`src/rtl/display_window_scan_if.sv`:
```
// Bundle between the hash core / front panel (master) and the window scanner (slave).
// Widths must match the display_window_scan instance they connect to.
interface display_window_scan_if #(
    parameter int DATA_W = 128,
    parameter int WIN_W  = 16,
    parameter int NORM_W = 8,
    parameter int CTRL_W = 4
) ();
    logic [DATA_W-1:0] hash_in;
    logic              hash_valid;
    logic              mode;
    logic [CTRL_W-1:0] control;
    logic [NORM_W-1:0] normal;
    logic [WIN_W-1:0]  display_out;
    logic [CTRL_W-1:0] win_idx;
    logic              hash_loaded;
    logic              frame_done;

    modport master (
        output hash_in, hash_valid, mode, control, normal,
        input  display_out, win_idx, hash_loaded, frame_done
    );

    modport slave (
        input  hash_in, hash_valid, mode, control, normal,
        output display_out, win_idx, hash_loaded, frame_done
    );
endinterface

```
`src/rtl/display_window_scan.sv`:
```
// Snapshot a wide result and show one WIN_W window of it, manual or auto-scrolled.
// Define DISPLAY_BLANK_EN to insert a BLANK_CYC-cycle blank gap after each window.
module display_window_scan #(
    parameter int DATA_W    = 128,
    parameter int WIN_W     = 16,
    parameter int NORM_W    = 8,
    parameter int CTRL_W    = 4,
    parameter int DWELL     = 50000000,
    parameter int BLANK_CYC = 5000000
) (
    input  logic                 clk,
    input  logic                 rst_n,
    display_window_scan_if.slave bus
);
    localparam int NUM_WIN = DATA_W / WIN_W;
    localparam int CNT_MAX = (DWELL > BLANK_CYC) ? DWELL : BLANK_CYC;
    localparam int CNT_W   = (CNT_MAX > 1) ? $clog2(CNT_MAX) : 1;

`ifdef DISPLAY_BLANK_EN
    typedef enum logic [1:0] {ST_MANUAL, ST_SCAN, ST_BLANK} state_t;
`else
    typedef enum logic [1:0] {ST_MANUAL, ST_SCAN} state_t;
`endif

    state_t            r_state;
    logic [DATA_W-1:0] r_snap;
    logic              r_loaded;
    logic [CNT_W-1:0]  r_cnt;
    logic [CTRL_W-1:0] r_idx;
    logic [WIN_W-1:0]  r_disp;
    logic [CTRL_W-1:0] r_widx;
    logic              r_fdone;

    state_t            w_state_nx;
    logic [CNT_W-1:0]  w_cnt_nx;
    logic [CTRL_W-1:0] w_idx_nx;
    logic [WIN_W-1:0]  w_disp_nx;
    logic [CTRL_W-1:0] w_widx_nx;
    logic              w_fdone_nx;
    logic [WIN_W-1:0]  w_man_disp;
    logic [CTRL_W-1:0] w_man_widx;
    logic [DATA_W-1:0] w_src;
    logic [WIN_W-1:0]  w_src_w1;
    logic              w_last;
    logic [CTRL_W-1:0] w_idx_adv;

    // Window k is 1-based; anything outside 1..NUM_WIN reads as blank.
    function automatic logic [WIN_W-1:0] f_win(
        input logic [DATA_W-1:0] s,
        input logic [CTRL_W-1:0] k
    );
        logic [WIN_W-1:0] o;
        o = '0;
        for (int i = 0; i < NUM_WIN; i++) begin
            if (k == CTRL_W'(i + 1)) o = s[i*WIN_W +: WIN_W];
        end
        return o;
    endfunction

    always_comb begin
        w_man_disp = WIN_W'(bus.normal);
        w_man_widx = '0;
        if (bus.control != '0) begin
            w_man_disp = f_win(r_snap, bus.control);
            if (bus.control <= CTRL_W'(NUM_WIN)) w_man_widx = bus.control;
        end
    end

    // A restart shows window 1 of the data being captured this very edge.
    assign w_src     = bus.hash_valid ? bus.hash_in : r_snap;
    assign w_src_w1  = f_win(w_src, CTRL_W'(1));
    assign w_last    = (r_idx == CTRL_W'(NUM_WIN));
    assign w_idx_adv = w_last ? CTRL_W'(1) : r_idx + CTRL_W'(1);

    always_comb begin
        w_state_nx = r_state;
        w_cnt_nx   = '0;
        w_idx_nx   = r_idx;
        w_disp_nx  = r_disp;
        w_widx_nx  = r_widx;
        w_fdone_nx = 1'b0;
        if (r_state != ST_MANUAL && !bus.mode) begin
            w_state_nx = ST_MANUAL;
            w_idx_nx   = '0;
            w_disp_nx  = w_man_disp;
            w_widx_nx  = w_man_widx;
        end else if (r_state != ST_MANUAL && bus.hash_valid) begin
            w_state_nx = ST_SCAN;
            w_idx_nx   = CTRL_W'(1);
            w_disp_nx  = w_src_w1;
            w_widx_nx  = CTRL_W'(1);
        end else begin
            unique case (r_state)
                ST_MANUAL: begin
                    w_idx_nx  = '0;
                    w_widx_nx = '0;
                    if (bus.mode && r_loaded) begin
                        w_state_nx = ST_SCAN;
                        w_idx_nx   = CTRL_W'(1);
                        w_disp_nx  = w_src_w1;
                        w_widx_nx  = CTRL_W'(1);
                    end else if (bus.mode) begin
                        w_disp_nx = WIN_W'(bus.normal);
                    end else begin
                        w_disp_nx = w_man_disp;
                        w_widx_nx = w_man_widx;
                    end
                end
                ST_SCAN: begin
                    if (r_cnt == CNT_W'(DWELL - 1)) begin
`ifdef DISPLAY_BLANK_EN
                        w_state_nx = ST_BLANK;
                        w_disp_nx  = '0;
                        w_widx_nx  = '0;
`else
                        w_idx_nx   = w_idx_adv;
                        w_disp_nx  = f_win(r_snap, w_idx_adv);
                        w_widx_nx  = w_idx_adv;
                        w_fdone_nx = w_last;
`endif
                    end else begin
                        w_cnt_nx = r_cnt + CNT_W'(1);
                    end
                end
`ifdef DISPLAY_BLANK_EN
                ST_BLANK: begin
                    if (r_cnt == CNT_W'(BLANK_CYC - 1)) begin
                        w_state_nx = ST_SCAN;
                        w_idx_nx   = w_idx_adv;
                        w_disp_nx  = f_win(r_snap, w_idx_adv);
                        w_widx_nx  = w_idx_adv;
                        w_fdone_nx = w_last;
                    end else begin
                        w_cnt_nx = r_cnt + CNT_W'(1);
                    end
                end
`endif
                default: begin
                    w_state_nx = ST_MANUAL;
                    w_idx_nx   = '0;
                end
            endcase
        end
    end

    always_ff @(posedge clk or negedge rst_n) begin
        if (!rst_n) begin
            r_state  <= ST_MANUAL;
            r_snap   <= '0;
            r_loaded <= 1'b0;
            r_cnt    <= '0;
            r_idx    <= '0;
            r_disp   <= '0;
            r_widx   <= '0;
            r_fdone  <= 1'b0;
        end else begin
            if (bus.hash_valid) begin
                r_snap   <= bus.hash_in;
                r_loaded <= 1'b1;
            end
            r_state <= w_state_nx;
            r_cnt   <= w_cnt_nx;
            r_idx   <= w_idx_nx;
            r_disp  <= w_disp_nx;
            r_widx  <= w_widx_nx;
            r_fdone <= w_fdone_nx;
        end
    end

    assign bus.display_out = r_disp;
    assign bus.win_idx     = r_widx;
    assign bus.hash_loaded = r_loaded;
    assign bus.frame_done  = r_fdone;
endmodule

```
`src/flat_wrapper.sv`:
```
// flat-port wrapper written by rule: the top's interface ports become plain ports
module display_window_scan_flat 
#(
    parameter int DATA_W    = 128,
    parameter int WIN_W     = 16,
    parameter int NORM_W    = 8,
    parameter int CTRL_W    = 4,
    parameter int DWELL     = 50000000,
    parameter int BLANK_CYC = 5000000
)
  (clk, rst_n, bus_hash_in, bus_hash_valid, bus_mode, bus_control, bus_normal, bus_display_out, bus_win_idx, bus_hash_loaded, bus_frame_done);
  display_window_scan_if #(.DATA_W(DATA_W), .WIN_W(WIN_W), .NORM_W(NORM_W), .CTRL_W(CTRL_W)) bus_i ();
  input  logic clk;
  input  logic rst_n;
  input wire logic [$bits(bus_i.hash_in)-1:0] bus_hash_in;
  input wire logic [$bits(bus_i.hash_valid)-1:0] bus_hash_valid;
  input wire logic [$bits(bus_i.mode)-1:0] bus_mode;
  input wire logic [$bits(bus_i.control)-1:0] bus_control;
  input wire logic [$bits(bus_i.normal)-1:0] bus_normal;
  output wire logic [$bits(bus_i.display_out)-1:0] bus_display_out;
  output wire logic [$bits(bus_i.win_idx)-1:0] bus_win_idx;
  output wire logic [$bits(bus_i.hash_loaded)-1:0] bus_hash_loaded;
  output wire logic [$bits(bus_i.frame_done)-1:0] bus_frame_done;
  assign bus_i.hash_in = bus_hash_in;
  assign bus_i.hash_valid = bus_hash_valid;
  assign bus_i.mode = bus_mode;
  assign bus_i.control = bus_control;
  assign bus_i.normal = bus_normal;
  assign bus_display_out = bus_i.display_out;
  assign bus_win_idx = bus_i.win_idx;
  assign bus_hash_loaded = bus_i.hash_loaded;
  assign bus_frame_done = bus_i.frame_done;
  display_window_scan #(.DATA_W(DATA_W), .WIN_W(WIN_W), .NORM_W(NORM_W), .CTRL_W(CTRL_W), .DWELL(DWELL), .BLANK_CYC(BLANK_CYC)) u_core (.clk(clk), .rst_n(rst_n), .bus(bus_i));
endmodule
```
`config.mk`:
```
export PLATFORM = ihp-sg13g2
export DESIGN_NAME = display_window_scan_flat
export DESIGN_NICKNAME = d
export VERILOG_FILES = /design/src/rtl/display_window_scan_if.sv /design/src/rtl/display_window_scan.sv /design/src/flat_wrapper.sv
export SDC_FILE = /design/constraint.sdc
export NUM_CORES = 1
export LEC_CHECK = 0
export BUFFER_PORTS_ARGS = -buffer_cell sg13g2_buf_2
export CORE_MARGIN = 18
export CORE_UTILIZATION = 61
export DETAILED_ROUTE_END_ITERATION = 6
export PLACE_DENSITY = 0.9
export SLEW_MARGIN = 10
export SYNTH_ARGS = -nofsm -noshare
export SYNTH_HDL_FRONTEND = slang
export SYNTH_SLANG_ARGS = --single-unit
```
`constraint.sdc`:
```
create_clock -name clk -period 2.04 [get_ports clk]
set_input_delay 0.204 -clock clk [delete_from_list [all_inputs] [get_ports clk]]
set_output_delay 0.204 -clock clk [all_outputs]
set_load 0.02 [all_outputs]
```
After elaboration in Yosys (flattened, before gate mapping)
Cells that the tools add are included.
{ "word_totals": {"regBits": 182, "input_bits": 144, "output_inout_bits": 22, "wordCells": 93} }
{ "op_classes": {"n_addsub": 2, "magnitude_cmp": 1, "eq_ne": 22, "muxes": 49, "n_reduce_logical": 10} }
{ "op_table": {"columns": ["op", "count"], "rows": [
  ["16-bit two-way mux", 23],
  ["26-bit two-way mux", 4],
  ["4-bit two-way mux", 10],
  ["4-bit by 3-bit == test with 1-bit output, second input constant", 8],
  ["16-bit one-hot mux with 2 select lines", 1],
  ["26-bit by 1-bit adder with 26-bit output, second input constant", 1],
  ["26-bit == test, second input constant", 1],
  ["4-bit by 2-bit == test with 1-bit output, second input constant", 4],
  ["4-bit one-hot mux with 2 select lines", 2],
  ["4-bit == test, second input constant", 3],
  ["4-bit by 1-bit == test with 1-bit output, second input constant", 2],
  ["4-bit by 1-bit inequality test with 1-bit output, second input constant", 2],
  ["4-bit nonzero test", 2],
  ["2-bit two-way mux", 3],
  ["1-bit two-way mux", 5],
  ["4-bit by 1-bit adder with 4-bit output, second input constant", 1],
  ["4-bit less-or-equal comparator, second input constant", 1],
  ["2-bit one-hot mux with 2 select lines", 1],
  ["2-bit AND reduction", 2],
  ["1-bit logical AND", 3],
  ["3-bit by 1-bit inequality test with 1-bit output, second input constant", 1],
  ["2-bit by 1-bit == test with 1-bit output, second input constant", 1],
  ["2-bit logical NOT", 1],
  ["2-bit nonzero test", 1],
  ["1-bit logical NOT", 1]
]} }

Depth between registers and ports, before layout
Gate-level depths: netlist (run 1).
{ "depth": {"word_depth": 15, "mapped_depth": 10, "ltp_nobuf": 6} }

Worst setup path after synthesis (run 1)
No wires, ideal clock.
{ "synth_path": {"path_type": "reg-to-reg", "start": "register u_core.r_cnt[0]", "end": "register u_core.r_cnt[23]", "setup_ns": 0.120, "arrival_time_ns": 1.179, "t_required_ns": 1.920, "setup_slack_ns": 0.741, "stages_incl_launch_ff": 8, "n_path_buf": 1, "period_less_slack_ns": 1.299, "cell_sequence": "dfrbpq_1 -> nand4_1 -> nor4_2 -> and3_1 -> buf_8 -> nand4_1 -> xor2_1 -> nor2_2"} }
{ "synth_between": {"elab_chain_len": 5, "elab_cells_between_ends": 6, "cone_classes": "add/sub (1); eq/ne (1); mux (4)"} }
{ "synth_rtl": {"columns": ["item", "line_no", "rtl"], "rows": [
  ["from (decl)", "display_window_scan.sv:28", "logic [CNT_W-1:0] r_cnt;"],
  ["from (signal assigned)", "display_window_scan.sv:162", "r_cnt <= w_cnt_nx;"],
  ["26-bit by 1-bit adder with 26-bit output / 26-bit == test (equally long branches)", "display_window_scan.sv:122, display_window_scan.sv:110", null],
  ["26-bit two-way mux (*)", "display_window_scan.sv:110", "if (r_cnt == CNT_W'(DWELL - 1)) begin"],
  ["26-bit two-way mux (*)", "display_window_scan.sv:93", "unique case (r_state)"],
  ["26-bit two-way mux (*)", "display_window_scan.sv:87", "end else if (r_state != ST_MANUAL && bus.hash_valid) begin"],
  ["26-bit two-way mux (*)", "display_window_scan.sv:82", "if (r_state != ST_MANUAL && !bus.mode) begin"],
  ["net u_core.w_cnt_nx[23]", "display_window_scan.sv:35", "logic [CNT_W-1:0] w_cnt_nx;"]
]} }
Mark *: on every way through the listed nets, which the timed path passes. The rest lies on a longest branch.
A chain may end at the register's enable or synchronous reset.

Final worst setup path (run 1)
{ "layout_path": {"start": "register u_core.r_cnt[0]", "end": "register u_core.r_disp[1] (netlist: u_core.bus.display_out[1])"} }
{ "layout_between": {"elab_chain_len": 3} }
{ "layout_rtl": {"columns": ["item", "line_no", "rtl"], "rows": [
  ["26-bit == test", "display_window_scan.sv:110", null],
  ["4-bit by 1-bit inequality test with 1-bit output (no source line)", null, null],
  ["2-bit AND reduction (no source line)", null, null],
  ["to (signal assigned)", "display_window_scan.sv:164", "r_disp <= w_disp_nx;"],
  ["to (decl)", "display_window_scan.sv:30", "logic [WIN_W-1:0] r_disp;"]
]} }
Every way passes these cells.

==> out/metrics.cfg, run 1 <==
[die]
die_y_um = 202
core-area_um2 = 27000
io_pins = 166
dieArea_um2 = 41000
tapcell.inserted = 0
start_util = 0.626
fp.dieW_um = 202
num_rows = 43

[placed_design]
placed_cells = 1082
io_buffers = 165
dp_hpwl_um = 31200
routabilityCongestion = 0.585
dp_slack_ps = 392
place_area_um2 = 18500

[clock_tree]
cts_sinks = 181
clk_pin_slew_ps = 30
cts_buffer_depth = 3
ctsRootBufferMaster = buf_8
clk_latency_ps = 370
htreeDepth = 5
cts_tree = built
cts_buffers = 49

[hold_path]
min_path_type = in -> reg
min_to = u_core.r_snap[113]$_DFFE_PN0P_
min-delay-start = bus_hash_in[113]
hold-path-cell-count = 2

[layout]
stdcell_area_um2 = 20500
finalNetCount = 1299
fin_cells = 1164
area_delta_synth_final_pct = 21.1
final_common_cell = dfrbpq_1
utilization = 0.758
final_cell_mix = 181 x dfrbpq_1, 169 x buf_2, 140 x mux2_1, 103 x buf_1, 89 x a22oi_1
fillers = 1000
drive_above_1_share = 0.194
diodes = 0

[routing]
vias = 8775
final_antenna_net_count = 0
finalWirelength_um = 43500
drtIter0Drc = 910
vias_per_cell = 7.54
wl_metal3_um = 18200
route.detailed.drc = 0
wl_metal4_um = 4920
metal2_length_um = 19900
routedWlPerCell_um = 37.3
drtPass1Iterations = 5

[sta]
min_period_over_period = 0.830
rsz0062_at_grt = false
fmax_mhz = 591
tns_ps = 0
slew_violations = 0
period_needed_ps = 1690
whs_ps = 19.6
setup_ws_ps = 347
hold_viol_final = 0
slew_headroom = 0.853
worst_slew_pin_slew_ps = 368
fin_skew_ps = 6.50
drv_fanout = 1
setup-violations-final = 0

[grt]
grt.overflow.total = 0
grt_max_degree = 17
grt_pass1_wl_um = 64700
grtUsageTotal = 0.138
first_global_vias = 8627
antenna_found_initial = 0

[worst_setup_path]
reg2reg_to = u_core.bus.display_out[1]$_DFFE_PN0P_
crit_type = reg -> reg
worst_path_max_delay_cell = nand4_1
cp_cell_sequence = nand4_1, nor2_2, nand4_1, nand2_2, buf_1, nand4_1, o21ai_1
critPathMostFrequentCell = nand4_1
worstSetupEndpointType = flop
r2r_slack_ps = 350
reg2reg_from = u_core.r_cnt[0]$_DFF_PN0_
critPathLaunchType = flop
critical_path_arrival_ps = 1930
crit_family = simple AND/OR/NAND/NOR gates
critical_path.max_stage_delay_ps = 260
cp_num_cells = 7
path_buf_inv = 1
reg2reg_depth = 7
cp_max_fo = 8
cp.required_ps = 2280

[pwr]
fin_total_pwr_mw = 9.58
cell_internal_pwr_mw = 7.83
clkPwrFrac = 0.364
power.switching_mw = 1.74
leakage_nw = 589
sw_frac_of_total = 0.182
power_density_nw_per_um2 = 468
irDropWorstVdd_mv = 7.40
pwr-share-seq = 0.552
combPwrFrac = 0.083

[yosys]
synth_nets = 1022
synth_simple_gate_area_frac = 0.136
synth_cell_types = 32
syn_inst = 878
synth_ff_type = dfrbpq_1
synth_compound_area_frac = 0.117
ys_seq_elements = 181
seq_area_frac_synth = 0.525
avgSynthCellArea_um2 = 19.3
synthMuxAreaShare = 0.153
synth_comb_area_leader = multiplexers
synthXorXnorAreaFrac = 0.0232
synth_warnings = 1
netlist_area_um2 = 16900

[run]
maxCapViolCount = 0

[run_status]
status = finished, violations left
violations = max-fanout violations

kinds of logic (layout without fill, tap and decap cells):
logic type / Yosys count / count (layout)
compound gates: 183 / 183
mux: 141 / 141
buf+inv: 94 / 380
xor+xnor: 27 / 27
simple gates: 252 / 252
flops: 181 / 181
worst register-to-register path: stages, from the launching register on:
cell	delay (ps)
dfrbpq_1	220
nand4_1	250
nor2_2	200
nand4_1	260
nand2_2	160
buf_1	230
nand4_1	170
o21ai_1	70
registers in the layout, indices dropped and copies added, names as in the netlist:
name / flops
u_core.bus.frame_done: 1
u_core.r_state: 1
u_core.bus.win_idx: 4
u_core.r_idx: 4
u_core.r_snap: 128
u_core.bus.display_out: 16
u_core.r_cnt: 26
u_core.bus.hash_loaded: 1
worst max-delay path by stage:
stage                                   start                                endpoint
floorplan           u_core.r_cnt[0]$_DFF_PN0_              u_core.r_cnt[23]$_DFF_PN0_
global placement               bus_control[1]  u_core.bus.display_out[15]$_DFFE_PN0P_
detailed placement  u_core.r_cnt[1]$_DFF_PN0_   u_core.bus.display_out[4]$_DFFE_PN0P_
CTS                 u_core.r_cnt[0]$_DFF_PN0_   u_core.bus.display_out[1]$_DFFE_PN0P_
global route        u_core.r_cnt[0]$_DFF_PN0_   u_core.bus.display_out[1]$_DFFE_PN0P_
finish              u_core.r_cnt[0]$_DFF_PN0_   u_core.bus.display_out[1]$_DFFE_PN0P_
cell usage after synthesis, types with 7 or more instances:
library cell / n / share of area
nor2_1: 54 / 0.023
nand4_1: 27 / 0.017
buf_1: 29 / 0.012
o21ai_1: 19 / 0.010
xnor2_1: 12 / 0.010
a21oi_1: 43 / 0.023
nand3_1: 25 / 0.013
and2_1: 23 / 0.012
inv_1: 25 / 0.0081
nand2_1: 45 / 0.019
dfrbpq_1: 181 / 0.52
nand3b_1: 15 / 0.011
buf_2: 32 / 0.017
a22oi_1: 89 / 0.057
nor2b_1: 20 / 0.011
nand2b_1: 13 / 0.0070
a221oi_1: 26 / 0.022
mux2_1: 140 / 0.15
xor2_1: 15 / 0.013
nor3_1: 7 / 0.0038
power groups by stage:
stage                     registers [mW]  logic [mW]  clock network (mW)
final                               5.29       0.799                3.49
after global routing                5.31       0.850                3.63
after CTS                           5.28       0.773                3.49
after detailed placement            5.30       0.738                   0
after global placement              5.30       0.717                   0
after floorplan                     5.24       0.421                   0
area by class of cell:
cell class / count / area (um^2) / area share
flip-flops and latches: 181 / 8870 / 0.433
multi-input cells: 603 / 7250 / 0.354
repair buffers: 295 / 2650 / 0.130
clock buffers: 49 / 1500 / 0.0735
inverters: 25 / 136 / 0.00665
clock inverters: 11 / 59.9 / 0.00293
metal layers:
metal / global-route usage / share of wire
Metal2: 0.339 / 0.46
Metal3: 0.210 / 0.42
Metal5: 0.000926 / 0.012
Metal4: 0.0179 / 0.11
timing repair:
| action | in CTS | in global routing |
|---|---|---|
| hold endpoints to repair | 17 | 5 |
| setup buffers | 0 | 0 |
| gates resized for setup | 0 | 0 |
| hold buffers | 17 | 5 |
Power figures use the tool's default switching activity.
==> run 2, diff against run 1 <==
--- a/config.mk
+++ b/config.mk
@@ -7,9 +7,9 @@
 export LEC_CHECK = 0
 export BUFFER_PORTS_ARGS = -buffer_cell sg13g2_buf_2
 export CORE_MARGIN = 18
-export CORE_UTILIZATION = 61
+export CORE_UTILIZATION = 57
 export DETAILED_ROUTE_END_ITERATION = 6
-export PLACE_DENSITY = 0.9
+export PLACE_DENSITY = 0.85
 export SLEW_MARGIN = 10
 export SYNTH_ARGS = -nofsm -noshare
 export SYNTH_HDL_FRONTEND = slang
==> constraint.sdc (replaced) <==
create_clock -name clk -period 1.61 [get_ports clk]
set_input_delay 0.161 -clock clk [delete_from_list [all_inputs] [get_ports clk]]
set_output_delay 0.161 -clock clk [all_outputs]
set_load 0.02 [all_outputs]
==> run 2 against run 1 <==
Effect of this change: clock power increased by 29%; first-iteration DRC count is 11% higher; wire length grew 13%; global-route usage rose by 1.2 points; core utilization up 0.64 points; the flow still finishes with violations (max-fanout violations); largest cell class unchanged; critical path type unchanged; total power up 30%; critical endpoint is now u_core.bus.display_out[15]$_DFFE_PN0P_.
==> out/metrics.cfg, run 2 (same netlist as run 1, synthesis figures left out) <==
[routing]
final_antenna_net_count = 0  ; unchanged
drtIter0Drc = 1009  ; was 910
routedWlPerCell_um = 38.3  ; was 37.3 um
route.detailed.drc = 0  ; unchanged
finalWirelength_um = 49300  ; was 43500 um
vias_per_cell = 7.37  ; was 7.54
vias = 9480  ; was 8775
drtPass1Iterations = 5  ; unchanged

[die]
num_rows = 45  ; was 43
core-area_um2 = 29200  ; was 27000 um^2
die_y_um = 208  ; was 202 um
dieArea_um2 = 43400  ; was 41000 um^2
start_util = 0.578  ; was 0.626
fp.dieW_um = 208  ; was 202 um
tapcell.inserted = 0  ; unchanged
io_pins = 166  ; unchanged

[clock_tree]
clk_pin_slew_ps = 30  ; about the same
htreeDepth = 5  ; unchanged
cts_tree = built  ; unchanged
cts_buffer_depth = 3  ; unchanged
cts_buffers = 49  ; unchanged
cts_sinks = 181  ; unchanged
ctsRootBufferMaster = buf_8  ; unchanged
clk_latency_ps = 380  ; was 370 ps

[grt]
first_global_vias = 9199  ; was 8627
antenna_found_initial = 0  ; unchanged
grt_max_degree = 17  ; unchanged
grtUsageTotal = 0.150  ; was 0.138
grt.overflow.total = 0  ; unchanged
grt_pass1_wl_um = 72000  ; was 64700 um

[sta]
worst_slew_pin_slew_ps = 281  ; was 368 ps
period_needed_ps = 1560  ; was 1690 ps
fin_skew_ps = 10.9  ; was 6.50 ps
rsz0062_at_grt = false  ; unchanged
slew_headroom = 0.888  ; was 0.853
slew_violations = 0  ; unchanged
drv_fanout = 1  ; unchanged
fmax_mhz = 641  ; was 591 MHz
setup-violations-final = 0  ; unchanged
tns_ps = 0  ; unchanged
hold_viol_final = 0  ; unchanged
setup_ws_ps = 49.2  ; was 347 ps
min_period_over_period = 0.969  ; was 0.830

[worst_setup_path]
cp_max_fo = 8  ; unchanged
path_buf_inv = 2  ; was 1
worstSetupEndpointType = flop  ; unchanged
crit_family = compound AO/OA/AOI/OAI gates  ; was simple AND/OR/NAND/NOR gates
worst_path_max_delay_cell = a221oi_1  ; was nand4_1
cp.required_ps = 1850  ; was 2280 ps
critical_path.max_stage_delay_ps = 270  ; was 260 ps
reg2reg_to = u_core.bus.display_out[15]$_DFFE_PN0P_  ; was u_core.bus.display_out[1]$_DFFE_PN0P_
r2r_slack_ps = 50  ; was 350 ps
cp-startpoint = u_core.r_idx[0]$_DFFE_PN0P_  ; was u_core.r_cnt[0]$_DFF_PN0_
crit_type = reg -> reg  ; unchanged
crit_end = u_core.bus.display_out[15]$_DFFE_PN0P_  ; was u_core.bus.display_out[1]$_DFFE_PN0P_
cp_num_cells = 8  ; was 7
critical_path_arrival_ps = 1800  ; was 1930 ps
cp_cell_sequence = buf_2, buf_2, nand2b_1, a21oi_1, a221oi_1, nand3_1, a221oi_1, a21oi_1  ; was nand4_1, nor2_2, nand4_1, nand2_2, buf_1, nand4_1, o21ai_1
reg2reg_depth = 8  ; was 7
critPathLaunchType = flop  ; unchanged
reg2reg_from = u_core.r_idx[0]$_DFFE_PN0P_  ; was u_core.r_cnt[0]$_DFF_PN0_

[layout]
drive_above_1_share = 0.196  ; was 0.194
ff_latch_area_um2 = 8870  ; unchanged
finalNetCount = 1422  ; was 1299
final_common_cell = buf_2  ; was dfrbpq_1
regMostFlops = u_core.r_snap  ; unchanged
diodes = 0  ; unchanged
area_delta_synth_final_pct = 32.2  ; was 21.1%
final_cell_mix = 191 x buf_2, 181 x dfrbpq_1, 140 x mux2_1, 123 x dlygate4sd3_1, 101 x buf_1  ; was 181 x dfrbpq_1, 169 x buf_2, 140 x mux2_1, 103 x buf_1, 89 x a22oi_1
multi_input_area_um2 = 7250  ; about the same
largest_register_ffs = 128  ; unchanged
fillers = 1050  ; was 1000

[pwr]
leakage_nw = 651  ; was 589 nW
irDropWorstVdd_mv = 12.0  ; was 7.40 mV
power_density_nw_per_um2 = 556  ; was 468 nW/um^2

[run_status]
violations = max-fanout violations  ; unchanged
status = finished, violations left  ; unchanged

[placed_design]
routabilityCongestion = 0.576  ; was 0.585
dp_hpwl_um = 31300  ; was 31200 um
io_buffers = 165  ; unchanged
dp_slack_ps = 108  ; was 392 ps

[run]
maxCapViolCount = 0  ; unchanged

[hold_path]
min_path_type = in -> reg  ; unchanged

## run 2: cell count changes in the layout (fill, tap and decap cells not counted), sizes merged
cell,change
buf,+22
dlygate4sd3,+101
## run 2: layout make-up
class                           instances  area share
Clock buffer                           49      0.0673
Sequential cell                       181       0.397
Timing Repair Buffer                  418       0.203
Inverter                               25     0.00609
Multi-Input combinational cell        603       0.324
Clock inverter                         11     0.00268
## run 2: metal layers
layer | GRT usage | vias up | routed length [um]
Metal5 | 0 | - | 398
Metal4 | 0.0278 | 67 | 6290
Metal3 | 0.214 | 831 | 19600
Metal2 | 0.379 | 4427 | 23000
Metal1 | - | 4155 | -
## run 2: worst min-delay path by stage
| stage | startpoint | to | slack (ps) | cells past startpoint |
|---|---|---|---|---|
| 2_1_floorplan | rst_n | u_core.bus.display_out[0]$_DFFE_PN0P_ | 260 | 0 |
| 3_3_place_gp | u_core.bus.display_out[6]$_DFFE_PN0P_ | u_core.bus.display_out[6]$_DFFE_PN0P_ | 280 | 2 |
| 3_5_place_dp | u_core.bus.display_out[6]$_DFFE_PN0P_ | u_core.bus.display_out[6]$_DFFE_PN0P_ | 290 | 2 |
| 4_1_cts | bus_hash_in[10] | u_core.r_snap[10]$_DFF_PN0_ | 2 | 2 |
| 5_1_grt | bus_hash_in[13] | u_core.r_snap[13]$_DFF_PN0_ | 1 | 2 |
| 6_report | bus_hash_in[13] | u_core.r_snap[13]$_DFF_PN0_ | 20 | 2 |
## run 2: stage by stage
stage | util | power (mW) | std cells | cell area, um^2 | hold slack (ps)
CTS | 0.762 | 12.2 | 1279 | 22300 | 1.78
finish | 0.765 | 12.4 | 1287 | 22400 | 21.9
global route | 0.765 | 12.7 | 1287 | 22400 | 1.49
detailed placement | 0.641 | 7.66 | 1098 | 18700 | 287
global placement | 0.641 | 7.64 | 1098 | 18700 | 281
floorplan | - | 7.18 | 878 | 16900 | 258
## run 2: what timing repair did
action | CTS | global route
hold endpoints to repair | 121 | 2
setup endpoints to repair | 0 | 8
hold buffers | 121 | 2
gates resized for setup | 0 | 4
setup buffers | 0 | 6
## run 2: power breakdown
group          internal, mW  switching (mW)  total [mW]
Combinational         0.659           0.556        1.22
Clock                  2.97            1.53        4.50
Sequential             6.44           0.270        6.71
==> run 3, diff against run 2 <==
--- a/config.mk
+++ b/config.mk
@@ -7,9 +7,9 @@
 export LEC_CHECK = 0
 export BUFFER_PORTS_ARGS = -buffer_cell sg13g2_buf_2
 export CORE_MARGIN = 18
-export CORE_UTILIZATION = 57
+export CORE_UTILIZATION = 51
 export DETAILED_ROUTE_END_ITERATION = 6
-export PLACE_DENSITY = 0.85
+export PLACE_DENSITY = 0.81
 export SLEW_MARGIN = 10
 export SYNTH_ARGS = -nofsm -noshare
 export SYNTH_HDL_FRONTEND = slang
==> constraint.sdc (replaced) <==
create_clock -name clk -period 1.4 [get_ports clk]
set_input_delay 0.14 -clock clk [delete_from_list [all_inputs] [get_ports clk]]
set_output_delay 0.14 -clock clk [all_outputs]
set_load 0.02 [all_outputs]
==> run 3 against run 2 <==
Effect of this change: the flow still finishes with violations (max-fanout violations); largest power group unchanged; hold slack better by 13 ps; combinational power is 17% higher; design area is 2.3% higher; clock-buffer cell count stayed put.
==> out/metrics.cfg, run 3 (same netlist as run 1, synthesis figures left out) <==
[placed_design]
dp_slack_ps = 39.2  ; was 108 ps
place_area_um2 = 19100  ; was 18700 um^2
io_buffers = 165  ; unchanged
routabilityCongestion = 0.553  ; was 0.576
placed_cells = 1126  ; was 1098
dp_hpwl_um = 31800  ; was 31300 um

[grt]
grt_pass1_wl_um = 71800  ; was 72000 um
grt_max_degree = 17  ; unchanged
grt.overflow.total = 0  ; unchanged
first_global_vias = 9194  ; was 9199
antenna_found_initial = 0  ; unchanged
grtUsageTotal = 0.134  ; was 0.150

[clock_tree]
cts_buffers = 49  ; unchanged
htreeDepth = 5  ; unchanged
ctsRootBufferMaster = buf_8  ; unchanged
clk_pin_slew_ps = 30  ; about the same
clk_latency_ps = 380  ; about the same
cts_tree = built  ; unchanged
cts_buffer_depth = 3  ; unchanged
cts_sinks = 181  ; unchanged

[worst_setup_path]
cp-startpoint = bus_control[2]  ; was u_core.r_idx[0]$_DFFE_PN0P_
worstSetupEndpointType = flop  ; unchanged
reg2reg_from = u_core.r_idx[1]$_DFFE_PN0P_  ; was u_core.r_idx[0]$_DFFE_PN0P_
crit_type = in -> reg  ; was reg -> reg
cp.required_ps = 1630  ; was 1850 ps
critical_path_arrival_ps = 1580  ; was 1800 ps
cp_max_fo = 8  ; unchanged
critPathLaunchType = primary input  ; was flop
reg2reg_to = u_core.bus.display_out[12]$_DFFE_PN0P_  ; was u_core.bus.display_out[15]$_DFFE_PN0P_
reg2reg_depth = 7  ; was 8
r2r_slack_ps = 80  ; was 50 ps

[layout]
final_common_cell = buf_2  ; unchanged
regMostFlops = u_core.r_snap  ; unchanged
diodes = 0  ; unchanged
final_cell_mix = 195 x buf_2, 181 x dfrbpq_1, 140 x mux2_1, 129 x dlygate4sd3_1, 111 x buf_1  ; was 191 x buf_2, 181 x dfrbpq_1, 140 x mux2_1, 123 x dlygate4sd3_1, 101 x buf_1
utilization = 0.709  ; was 0.765
largest_register_ffs = 128  ; unchanged
finalNetCount = 1455  ; was 1422
fin_cells = 1320  ; was 1287
drive_above_1_share = 0.208  ; was 0.196
area_delta_synth_final_pct = 35.2  ; was 32.2%
stdcell_area_um2 = 22900  ; was 22400 um^2

[die]
num_rows = 47  ; was 45
start_util = 0.524  ; was 0.578
core-area_um2 = 32200  ; was 29200 um^2
fp.dieW_um = 218  ; was 208 um
dieArea_um2 = 47600  ; was 43400 um^2
die_y_um = 218  ; was 208 um
tapcell.inserted = 0  ; unchanged
io_pins = 166  ; unchanged

[routing]
final_antenna_net_count = 0  ; unchanged
metal2_length_um = 23500  ; was 23000 um
drtIter0Drc = 942  ; was 1009
finalWirelength_um = 48700  ; was 49300 um
vias = 9384  ; was 9480
route.detailed.drc = 0  ; unchanged
wl_metal4_um = 5340  ; was 6290 um
drtPass1Iterations = 5  ; unchanged
routedWlPerCell_um = 36.9  ; was 38.3 um
wl_metal3_um = 19400  ; was 19600 um
vias_per_cell = 7.11  ; was 7.37

[sta]
slew_headroom = 0.860  ; was 0.888
hold_viol_final = 0  ; unchanged
min_period_over_period = 0.962
fin_skew_ps = 12.2  ; was 10.9 ps
slew_violations = 0  ; unchanged
worst_slew_pin_slew_ps = 350  ; was 281 ps
tns_ps = 0  ; unchanged
rsz0062_at_grt = false  ; unchanged
drv_fanout = 1  ; unchanged
whs_ps = 34.6  ; was 21.9 ps
setup_ws_ps = 52.9  ; was 49.2 ps
setup-violations-final = 0  ; unchanged
fmax_mhz = 742
period_needed_ps = 1350

[pwr]
fin_total_pwr_mw = 14.3  ; was 12.4 mW
leakage_nw = 812  ; was 651 nW
irDropWorstVdd_mv = 15.9  ; was 12.0 mV
power_density_nw_per_um2 = 625  ; was 556 nW/um^2

[run_status]
violations = max-fanout violations  ; unchanged
status = finished, violations left  ; unchanged

[run]
maxCapViolCount = 0  ; unchanged

[hold_path]
min_path_type = in -> async  ; was in -> reg

[run 3: cell count changes in the layout (fill, tap and decap cells not counted), sizes merged]
cell,delta
dlygate4sd3,+6
buf,+27
[run 3: how the worst max path moves through the flow]
stage,slack (ps),cells after the start,end
2_1_floorplan,100,7,u_core.r_cnt[23]$_DFF_PN0_
3_3_place_gp,80,9,u_core.bus.display_out[4]$_DFFE_PN0P_
3_5_place_dp,40,9,u_core.bus.display_out[4]$_DFFE_PN0P_
4_1_cts,30,7,u_core.r_cnt[23]$_DFF_PN0_
5_1_grt,7,8,u_core.bus.display_out[0]$_DFFE_PN0P_
6_report,50,10,u_core.bus.display_out[12]$_DFFE_PN0P_
[run 3: area by class of cell]
type	count	area, um^2
fill	1282	9370
sequential	181	8870
multi-input combinational	603	7270
timing repair buffer	451	5020
clock buffer	49	1500
inverter	25	136
clock inverter	11	59.9
[run 3: critical path, cell delays in order]
cell and delay [ps]:
dlygate4sd3_1 370, buf_2 130, buf_2 130, nor4_2 160, buf_1 170, buf_2 150, a22oi_1 90, nand4_1 60
a21oi_1 70, a22oi_1 100
[run 3: power by group]
part	switching (mW)	internal, mW	total (mW)
Clock	1.73	3.41	5.15
Sequential	0.297	7.41	7.70
Combinational	0.635	0.792	1.43
Total	2.66	11.6	14.3
[run 3: repair_timing]
item / CTS / global route
setup buffers: 0 / 5
gates resized for setup: 0 / 12
endpoints found under the hold margin: 129 / 0
hold buffers: 129 / 0
setup endpoints to repair: 0 / 20
[run 3: layer usage]
layer	GRT usage	part of all wire
Metal2	0.339	0.48
Metal4	0.0215	0.11
Metal5	0	0.0091
Metal3	0.194	0.40
